[src/rtl/reg_write_if.sv]
// Write-request channel into the register bank: valid/ready handshake carrying
// a target select, an op code and data.
interface reg_write_if #(
    parameter int WIDTH = 16
);
    logic             wr_valid;
    logic             wr_ready;
    logic [2:0]       wr_cmd;
    logic [1:0]       wr_op;
    logic [WIDTH-1:0] wr_data;

    modport master (
        output wr_valid,
        output wr_cmd,
        output wr_op,
        output wr_data,
        input  wr_ready
    );

    modport slave (
        input  wr_valid,
        input  wr_cmd,
        input  wr_op,
        input  wr_data,
        output wr_ready
    );
endinterface

[src/rtl/reg_write.sv]
// Write side of the CPU register bank r0..r7 with a one-entry request buffer
// and an r7 (PC) increment path. Define R0_ZERO_EN to hard-wire r0 to zero.
module reg_write #(
    parameter int               WIDTH    = 16,
    parameter logic [WIDTH-1:0] R7_RESET = '0
) (
    input  logic             clk,
    input  logic             rst_n,
    reg_write_if.slave       wr,
    input  logic             hold,
    input  logic             pc_inc,
    output logic [WIDTH-1:0] r0,
    output logic [WIDTH-1:0] r1,
    output logic [WIDTH-1:0] r2,
    output logic [WIDTH-1:0] r3,
    output logic [WIDTH-1:0] r4,
    output logic [WIDTH-1:0] r5,
    output logic [WIDTH-1:0] r6,
    output logic [WIDTH-1:0] r7
);

    localparam logic [1:0] OP_LOAD  = 2'b00;
    localparam logic [1:0] OP_LOADH = 2'b01;
    localparam logic [1:0] OP_INC   = 2'b10;
    localparam logic [1:0] OP_DEC   = 2'b11;

    function automatic logic [WIDTH-1:0] inc_wrap(input logic [WIDTH-1:0] cur);
        return cur + WIDTH'(1);
    endfunction

    function automatic logic [WIDTH-1:0] dec_wrap(input logic [WIDTH-1:0] cur);
        return cur - WIDTH'(1);
    endfunction

    function automatic logic [WIDTH-1:0] apply_op(
        input logic [WIDTH-1:0] cur,
        input logic [1:0]       op,
        input logic [WIDTH-1:0] data
    );
        logic [WIDTH-1:0] res;
        res = cur;
        case (op)
            OP_LOAD:  res = data;
            OP_LOADH: res[15:8] = data[7:0];
            OP_INC:   res = inc_wrap(cur);
            OP_DEC:   res = dec_wrap(cur);
            default:  res = cur;
        endcase
        return res;
    endfunction

    logic             vld_p0;
    logic [2:0]       cmd_p0;
    logic [1:0]       op_p0;
    logic [WIDTH-1:0] data_p0;

    logic             accept;
    logic             apply;
    logic [7:0]       wen;

    // The buffer may refill in the same cycle it drains, so ready only drops
    // while a held entry is sitting in it.
    assign wr.wr_ready = !vld_p0 || !hold;
    assign accept      = wr.wr_valid && wr.wr_ready;
    assign apply       = vld_p0 && !hold;

    always_comb begin
        wen = '0;
        if (apply) begin
            wen[cmd_p0] = 1'b1;
        end
    end

    // ---- stage p0: request buffer ----
    always_ff @(posedge clk or negedge rst_n) begin
        if (!rst_n) begin
            vld_p0 <= 1'b0;
        end else if (accept) begin
            vld_p0 <= 1'b1;
        end else if (apply) begin
            vld_p0 <= 1'b0;
        end
    end

    always_ff @(posedge clk) begin
        if (accept) begin
            cmd_p0  <= wr.wr_cmd;
            op_p0   <= wr.wr_op;
            data_p0 <= wr.wr_data;
        end
    end

    // ---- stage p1: register file update ----
    logic [WIDTH-1:0] rf [1:7];

    always_ff @(posedge clk or negedge rst_n) begin
        if (!rst_n) begin
            for (int i = 1; i < 7; i++) begin
                rf[i] <= '0;
            end
            rf[7] <= R7_RESET;
        end else begin
            for (int i = 1; i < 7; i++) begin
                if (wen[i]) begin
                    rf[i] <= apply_op(rf[i], op_p0, data_p0);
                end
            end
            // An applied write to r7 overrides, and drops, that cycle's PC increment.
            if (wen[7]) begin
                rf[7] <= apply_op(rf[7], op_p0, data_p0);
            end else if (pc_inc) begin
                rf[7] <= inc_wrap(rf[7]);
            end
        end
    end

`ifdef R0_ZERO_EN
    assign r0 = '0;
`else
    logic [WIDTH-1:0] r0_q;

    always_ff @(posedge clk or negedge rst_n) begin
        if (!rst_n) begin
            r0_q <= '0;
        end else if (wen[0]) begin
            r0_q <= apply_op(r0_q, op_p0, data_p0);
        end
    end

    assign r0 = r0_q;
`endif

    assign r1 = rf[1];
    assign r2 = rf[2];
    assign r3 = rf[3];
    assign r4 = rf[4];
    assign r5 = rf[5];
    assign r6 = rf[6];
    assign r7 = rf[7];

endmodule

[src/flat_wrapper.sv]
// flat-port wrapper written by rule: the top's interface ports become plain ports
module reg_write_flat 
#(
    parameter int               WIDTH    = 16,
    parameter logic [WIDTH-1:0] R7_RESET = '0
)
  (clk, rst_n, hold, pc_inc, r0, r1, r2, r3, r4, r5, r6, r7, wr_wr_valid, wr_wr_cmd, wr_wr_op, wr_wr_data, wr_wr_ready);
  reg_write_if #(.WIDTH(WIDTH)) wr_i ();
  input  logic clk;
  input  logic rst_n;
  input  logic hold;
  input  logic pc_inc;
  output logic [WIDTH-1:0] r0;
  output logic [WIDTH-1:0] r1;
  output logic [WIDTH-1:0] r2;
  output logic [WIDTH-1:0] r3;
  output logic [WIDTH-1:0] r4;
  output logic [WIDTH-1:0] r5;
  output logic [WIDTH-1:0] r6;
  output logic [WIDTH-1:0] r7;
  input wire logic [$bits(wr_i.wr_valid)-1:0] wr_wr_valid;
  input wire logic [$bits(wr_i.wr_cmd)-1:0] wr_wr_cmd;
  input wire logic [$bits(wr_i.wr_op)-1:0] wr_wr_op;
  input wire logic [$bits(wr_i.wr_data)-1:0] wr_wr_data;
  output wire logic [$bits(wr_i.wr_ready)-1:0] wr_wr_ready;
  assign wr_i.wr_valid = wr_wr_valid;
  assign wr_i.wr_cmd = wr_wr_cmd;
  assign wr_i.wr_op = wr_wr_op;
  assign wr_i.wr_data = wr_wr_data;
  assign wr_wr_ready = wr_i.wr_ready;
  reg_write #(.WIDTH(WIDTH), .R7_RESET(R7_RESET)) u_core (.clk(clk), .rst_n(rst_n), .wr(wr_i), .hold(hold), .pc_inc(pc_inc), .r0(r0), .r1(r1), .r2(r2), .r3(r3), .r4(r4), .r5(r5), .r6(r6), .r7(r7));
endmodule
[config.mk]
export PLATFORM = asap7
export DESIGN_NAME = reg_write_flat
export DESIGN_NICKNAME = d
export VERILOG_FILES = /design/src/rtl/reg_write_if.sv /design/src/rtl/reg_write.sv /design/src/flat_wrapper.sv
export SDC_FILE = /design/constraint.sdc
export NUM_CORES = 1
export LEC_CHECK = 0
export ABC_AREA = 1
export BUFFER_PORTS_ARGS = -buffer_cell BUFx2_ASAP7_75t_R
export CORE_MARGIN = 1
export CORE_UTILIZATION = 36
export CORNER = BC
export CTS_BUF_LIST = BUFx16f_ASAP7_75t_R
export CTS_CLUSTER_DIAMETER = 15
export DETAILED_ROUTE_END_ITERATION = 12
export PLACE_DENSITY = 0.63
export SLEW_MARGIN = 20
export SYNTH_ARGS = -nofsm -noshare
export SYNTH_HDL_FRONTEND = slang
export SYNTH_SLANG_ARGS = --single-unit
[constraint.sdc]
# times in ps, capacitances in fF
create_clock -name clk -period 320 [get_ports clk]
set_input_delay 48 -clock clk [delete_from_list [all_inputs] [get_ports clk]]
set_output_delay 48 -clock clk [all_outputs]
set_load 0.5 [all_outputs]
==> summary.txt, run 1 <==
Detailed routing
  • Drt first-iter violations: 265
  • Via density: 7.36
  • Post-DR wirelength/cell: 2.48 um
  • Post-Route WL: 5.57 mm
  • DRT Pass-1 Iters: 4
  • Post-DRT Antenna Nets: 0
  • Vias: 16500
  • DRC violations left: 0

Clock network
  • Postcts setup bufs: 0
  • Clock buffer depth: 2
  • Worst-path clk slew: 10 ps
  • CTS Buf Count: 17
  • Total clock sinks: 150
  • Clk Latency, worst-skew pair: 53 ps
  • CTS hold repair buffers: 0
  • Root cell of the clock tree: BUFx16f
  • CTS HTree Levels: 4
  • CTS tree: done
  • PostCTS Resize Cnt: 0

Yosys
  • Number of synthesized register bits: 150
  • Avg Cell Area, Syn: 0.116 um2
  • Synth Warn #: 1
  • Compound-gate portion of the synthesized area: 26.9%
  • Top_reg_cell synth: DFFASRHQNx1
  • Post-Syn Instances: 1844
  • Netlist cell types: 39
  • Cell Area, Synth: 214 um2
  • Simple-gate portion of the synthesized area: 35.8%
  • Async set-reset flop share out of synthesis: 86.0%
  • Adder-cell share of the synthesized area: 0%
  • Largest family of logic cells by synthesized area: simple AND/OR/NAND/NOR gates
  • Post-synthesis xor/xnor area fraction: 2.47%
  • Sequential area share after synthesis: 25.7%

Status
  • Status: finished clean

Placement
  • Placed insts: 2212
  • IO Port Bufs: 154
  • DP Wirelength: 4.22 mm
  • Dpl ws: 58.2 ps
  • Routability cong.: 0.556
  • Placed inst area: 229 um2

Global routing
  • First-pass GRT wire length: 8.41 mm
  • Number of global-route vias before repair: 14800
  • Pin count of the biggest net entering global routing: 72
  • M3 Usage GRT: 19.5%
  • M4 global-route usage: 2.99%
  • M2 Use GR: 23.1%
  • Grt ovf: 0
  • GRT Total Usage: 9.68%
  • Gr busiest metal: M2

Worst setup path
  • Worst EP required: 355 ps
  • Worst Setup Start Kind: flop
  • Reg2reg setup slack: 64 ps
  • R2r endpoint: u_core.r0[5]
  • CP Max Fanout: 11
  • CP Capture Type: flop
  • RR Startpoint: u_core.vld_p0
  • Worst path arrival time: 291 ps
  • Reg2Reg Depth: 8
  • Setup CP Type: flop to flop

Timing
  • Final Hold Vio Count: 0
  • Slew Viols, Final: 0
  • Worst slew margin: 37.7%
  • Clk_skew: 7.14 ps
  • Fin crit share: 79.9%
  • Worst setup margin: 64.2 ps
  • RSZ-0062 raised after global routing: no
  • Worst hold margin: 10.4 ps
  • Final setup fails: 0
  • Worst-margin pin slew: 199 ps
  • Crit path time final: 256 ps
  • Setup TNS: 0 ps
  • Fmax: 3910 MHz

Worst hold path
  • Min-Delay Endpoint: u_core.data_p0[14]
  • Hold wc startpoint: wr_wr_data[14]
  • WHS Path Cells: 2
  • Worst hold path type: input pin to flop

Cells and area
  • Proportion of layout cells with a drive suffix above 1: 21.8%
  • Final Cell Area: 236 um2
  • Most common cell after layout, fill and taps aside: NAND2x1
  • Nets: 2077
  • Antenna Cells: 0
  • Fin cells: 2244
  • Area Overhead vs Synth: 10.3%
  • Most frequent cells in the layout: NAND2x1 (286), NOR2x1 (233), INVx1 (202), AOI21x1 (182), BUFx2 (153)

Floorplan
  • Placeable Area: 592 um2
  • Initial Util: 36.2%
  • Die width: 26.4 um
  • Die area: 696 um2
  • Chip Height: 26.4 um
  • I/O pin count: 155
  • # rows: 90

Power
  • P_leak: 132 nW
  • VDD IR-drop max: 0.00543 V
  • Pwr/cell area: 23800 nW/um2

Run
  • Max Cap Viol: 0
per-layer routing:
metal,wire (um),up-vias
M1,-,6220
M4,529,105
M6,0,0
M7,0,-
M3,2760,875
M5,76,0
M2,2200,9324
cells in the mapped netlist, types with 2 or more instances:
cell type    instances  area share, %
OR2x2                4           0.16
BUFx6f               2           0.14
OAI21x1            118            6.4
OA21x2              54            2.6
OR4x1               10           0.48
AND3x1              78            3.2
OR3x1               13           0.53
DFFASRHQNx1        129             23
NAND2x2             17            1.2
AOI21x1            182            9.9
BUFx2               77            2.6
XOR2x2              33            2.5
OAI22x1              3           0.20
AO22x1               4           0.25
AND2x2              89            3.6
NOR2x2              19            1.3
INVx1              202            4.1
NAND2x1            286             12
BUFx4f               3           0.16
DFFHQNx1            21            2.9
OA211x2              2           0.11
INVx3                4           0.14
BUFx5                2           0.11
BUFx3               25            1.0
AOI22x1             14           0.95
AOI211x1            19            1.6
NAND3x1             41            3.1
NOR2x1             233            9.5
AND4x1               6           0.29
NOR3x1               8           0.60
INVx4                3           0.12
INVx2               18           0.49
AO21x1             119            4.9
cell type report:
class,count,area [um2]
fill,3079,356
sequential,150,55.0
tie,129,5.64
clock inverter,15,1.49
multi-input combinational,1355,140
timing repair buffer,170,13.0
clock buffer,17,5.45
tap,180,5.25
inverter,228,10.6
how the worst max path moves through the flow:
stage | start | end | slack, ps | cells past startpoint
finish | u_core.vld_p0 | u_core.r0[5] | 64 | 8
CTS | u_core.op_p0[0] | u_core.r0[1] | 64 | 7
detailed placement | hold | u_core.r0[5] | 58 | 9
global placement | hold | u_core.r0[5] | 58 | 9
floorplan | u_core.r4[0] | u_core.r4[11] | 118 | 8
global route | u_core.op_p0[0] | u_core.r0[1] | 57 | 7
power by group:
group | internal [mW] | switching (mW)
clock | 0.513 | 0.371
combinational | 1.27 | 1.67
sequential | 1.17 | 0.627
kinds of logic (layout without fill, tap and decap cells):
| logic type | count (synthesis) | in the layout |
|---|---|---|
| AOI/OAI and AO/OA | 516 | 516 |
| and+or+nand+nor | 806 | 806 |
| xor gates and xnor gates | 33 | 33 |
| DFF | 150 | 150 |
| other | 1 | 129 |
| buffers and inverters | 338 | 430 |
sequential cells by signal, indices dropped and copies added (netlist names):
register	count
u_core.r4	16
u_core.r3	16
u_core.data_p0	16
u_core.vld_p0	1
u_core.r7	16
u_core.r2	16
u_core.r5	16
u_core.op_p0	2
u_core.r6	16
u_core.r1	16
u_core.r0	16
u_core.cmd_p0	3
worst max-delay path, cell delays in order, from the launching register on:
cell and delay, ps:
DFFASRHQNx1 48, NOR2x2 17, AND2x2 26, NAND2x1 44, NOR2x2 37, INVx2 25
NOR2x1 10, OA21x2 17, AOI21x1 8
stage by stage:
stage,power (mW),util [%]
floorplan,4.21,-
global placement,4.73,38.7
detailed placement,4.77,38.7
CTS,5.65,39.9
global route,5.85,39.9
finish,5.62,39.9
Note: power is estimated with default switching activity, not from simulation.
==> run 2: changes to the inputs <==
==> constraint.sdc (replaced) <==
# times in ps, capacitances in fF
create_clock -name clk -period 260 [get_ports clk]
set_input_delay 39 -clock clk [delete_from_list [all_inputs] [get_ports clk]]
set_output_delay 39 -clock clk [all_outputs]
set_load 0.5 [all_outputs]
==> run 2 against run 1 <==
Effect of this change: routed wire length up 0.43%; setup slack got worse by 53 ps; sequential cell count unchanged; cell area rose by 0.86%; combinational power increased by 26%; highest routed layer unchanged; sequential power is 21% higher; non-clock buffer count grew 18; die area unchanged; register-to-register slack worse by 53 ps.
==> summary.txt, run 2 (synthesized netlist as in run 1, its figures left out) <==
Detailed routing
  • Post-DRT Antenna Nets: 0 (unchanged)
  • DRT Pass-1 Iters: 4 (unchanged)
  • DRC violations left: 0 (unchanged)
  • Post-DR wirelength/cell: 2.47 um (-0.37%)
  • Wire length on M4: 495 um (-6.4%)
  • Via density: 7.36 (about the same)
  • Drt first-iter violations: 231 (-13%)
  • Routed length on M3: 2.73 mm (-1.1%)
  • Post-Route WL: 5.59 mm (+0.43%)
  • Wire length on M2: 2.25 mm (+2.2%)
  • Vias: 16600 (+0.71%)

Worst setup path
  • CP Max Fanout: 52 (+41)
  • CP max-delay cell: DFFHQNx1
  • CP Capture Type: flop
  • Worst Setup Start Kind: flop
  • Setup CP Type: flop to flop
  • Crit-path cells: NOR2x2, BUFx6f, AND3x1, NOR2x1, AO21x1, OAI21x1
  • Reg2reg setup slack: 11 ps (-53 ps)
  • Worst path arrival time: 282 ps (-9 ps)
  • Max stage delay on crit path: 64 ps (+16 ps)
  • Delay-heaviest family, CP: simple AND/OR/NAND/NOR gates
  • Worst EP required: 293 ps (-62 ps)
  • WP buf/inv: 1 (unchanged)

Cells and area
  • Proportion of layout cells with a drive suffix above 1: 22.4% (+0.63 points)
  • Antenna Cells: 0 (unchanged)
  • # fillers: 3055 (-0.78%)
  • Most common cell after layout, fill and taps aside: NAND2x1
  • Most frequent cells in the layout: NAND2x1 (286), NOR2x1 (233), INVx1 (203), AOI21x1 (182), BUFx2 (154)
  • Nets: 2095 (+0.87%)
  • Area Overhead vs Synth: 11.3%

Clock network
  • PostCTS Resize Cnt: 0 (unchanged)
  • Total clock sinks: 150 (unchanged)
  • Clock buffer depth: 2 (unchanged)
  • CTS HTree Levels: 4 (unchanged)
  • Clk Latency, worst-skew pair: 50 ps (-2 ps)
  • Root cell of the clock tree: BUFx16f
  • CTS Buf Count: 17 (unchanged)
  • Worst-path clk slew: 11 ps (about the same)
  • CTS tree: done

Status
  • Status: finished clean

Placement
  • IO Port Bufs: 154 (unchanged)
  • DP Wirelength: 4.23 mm (+0.20%)
  • Routability cong.: 0.570 (+2.5%)

Timing
  • Clk_skew: 4.84 ps (-2.29 ps)
  • Fin crit share: 95.7% (+16 points)
  • RSZ-0062 raised after global routing: no
  • Crit path time final: 249 ps (-7.10 ps)
  • Fmax: 4020 MHz (+2.9%)
  • Final Hold Vio Count: 0 (unchanged)
  • Setup TNS: 0 ps (unchanged)
  • Worst-margin pin slew: 148 ps (-51.2 ps)
  • Worst hold margin: 4.00 ps (-6.37 ps)
  • Final setup fails: 0 (unchanged)
  • Worst slew margin: 53.7% (+16 points)
  • Slew Viols, Final: 0 (unchanged)

Floorplan
  • Placeable Area: 592 um2 (unchanged)
  • I/O pin count: 155 (unchanged)
  • Initial Util: 36.2% (unchanged)
  • Chip Height: 26.4 um (unchanged)
  • Die width: 26.4 um (unchanged)
  • Die area: 696 um2 (unchanged)
  • # rows: 90 (unchanged)

Run
  • Max Cap Viol: 0 (unchanged)

Global routing
  • Grt ovf: 0 (unchanged)
  • GRT Total Usage: 9.72% (+0.036 points)
  • Pin count of the biggest net entering global routing: 59 (-18%)
  • First-pass GRT wire length: 8.44 mm (+0.34%)
  • Number of global-route vias before repair: 15000 (+1.5%)

Power
  • Pwr/cell area: 29400 nW/um2 (+23%)
  • Total power: 6.99 mW (+24%)
  • VDD IR-drop max: 0.00644 V (+19%)
  • P_leak: 135 nW (+1.8%)

Worst hold path
  • Worst hold path type: input pin to flop
[run 2: changes by cell type in the layout (fill, tap and decap cells not counted), sizes merged]
cell	change
BUF	+20
CKINVDC	-1
INV	-1
[run 2: worst reg2reg max path: cells and delay by family, from the launching register on]
family	cells	stage delay, ps
AND/OR/NAND/NOR	3	111
flip-flops	1	64
buffers and inverters	1	31
AO/OA/AOI/OAI	2	28
[run 2: cell type report]
class | count | area [um2] | share of cell area [%]
multi-input combinational | 1355 | 140 | 58.6
clock inverter | 13 | 0.962 | 0.404
timing repair buffer | 188 | 15.0 | 6.28
inverter | 228 | 10.6 | 4.45
sequential | 150 | 55.0 | 23.1
tap | 180 | 5.25 | 2.20
clock buffer | 19 | 6.09 | 2.56
tie | 129 | 5.64 | 2.37
[run 2: power breakdown]
group	switching, mW	total (mW)	internal, mW
clock	0.441	1.13	0.690
combinational	2.10	3.69	1.59
sequential	0.732	2.17	1.44
[run 2: timing repair]
| action | in CTS | in global routing |
|---|---|---|
| hold buffers | 1 | 0 |
| setup buffers | 0 | 0 |
| endpoints found under the hold margin | 7 | 0 |
[run 2: per-layer routing]
| metal | vias up | GRT usage (%) | share of wire, % |
|---|---|---|---|
| M1 | 6256 | - | - |
| M2 | 9330 | 23.4 | 40 |
| M4 | 119 | 2.67 | 8.9 |
| M6 | 0 | 0 | 0 |
| M7 | - | 0 | 0 |
| M5 | 0 | 1.90 | 2.1 |
| M3 | 937 | 19.3 | 49 |
[run 2: path summary, 6_finish.rpt]
check / startpoint / end / cells after the start
setup / recovery: u_core.op_p0[1] / u_core.r0[3] / 6
hold / removal: wr_wr_data[12] / u_core.data_p0[12] / 2
setup reg to reg: u_core.op_p0[1] / u_core.r0[3] / 6
hold reg to reg: u_core.r6[2] / u_core.r6[2] / 1
max in group asynchronous: rst_n / u_core.r1[11] / 3
min in group asynchronous: rst_n / u_core.r6[9] / 2
[run 2: per-stage QoR]
step	util [%]	cells	worst slack (ps)	cell area (um2)
3_5_place_dp	39.0	2229	26.3	231
4_1_cts	40.2	2262	22.2	238
2_1_floorplan	-	1972	57.6	220
6_report	40.2	2262	11.3	238
5_1_grt	40.2	2262	8.50	238
3_3_place_gp	39.0	2229	28.8	231
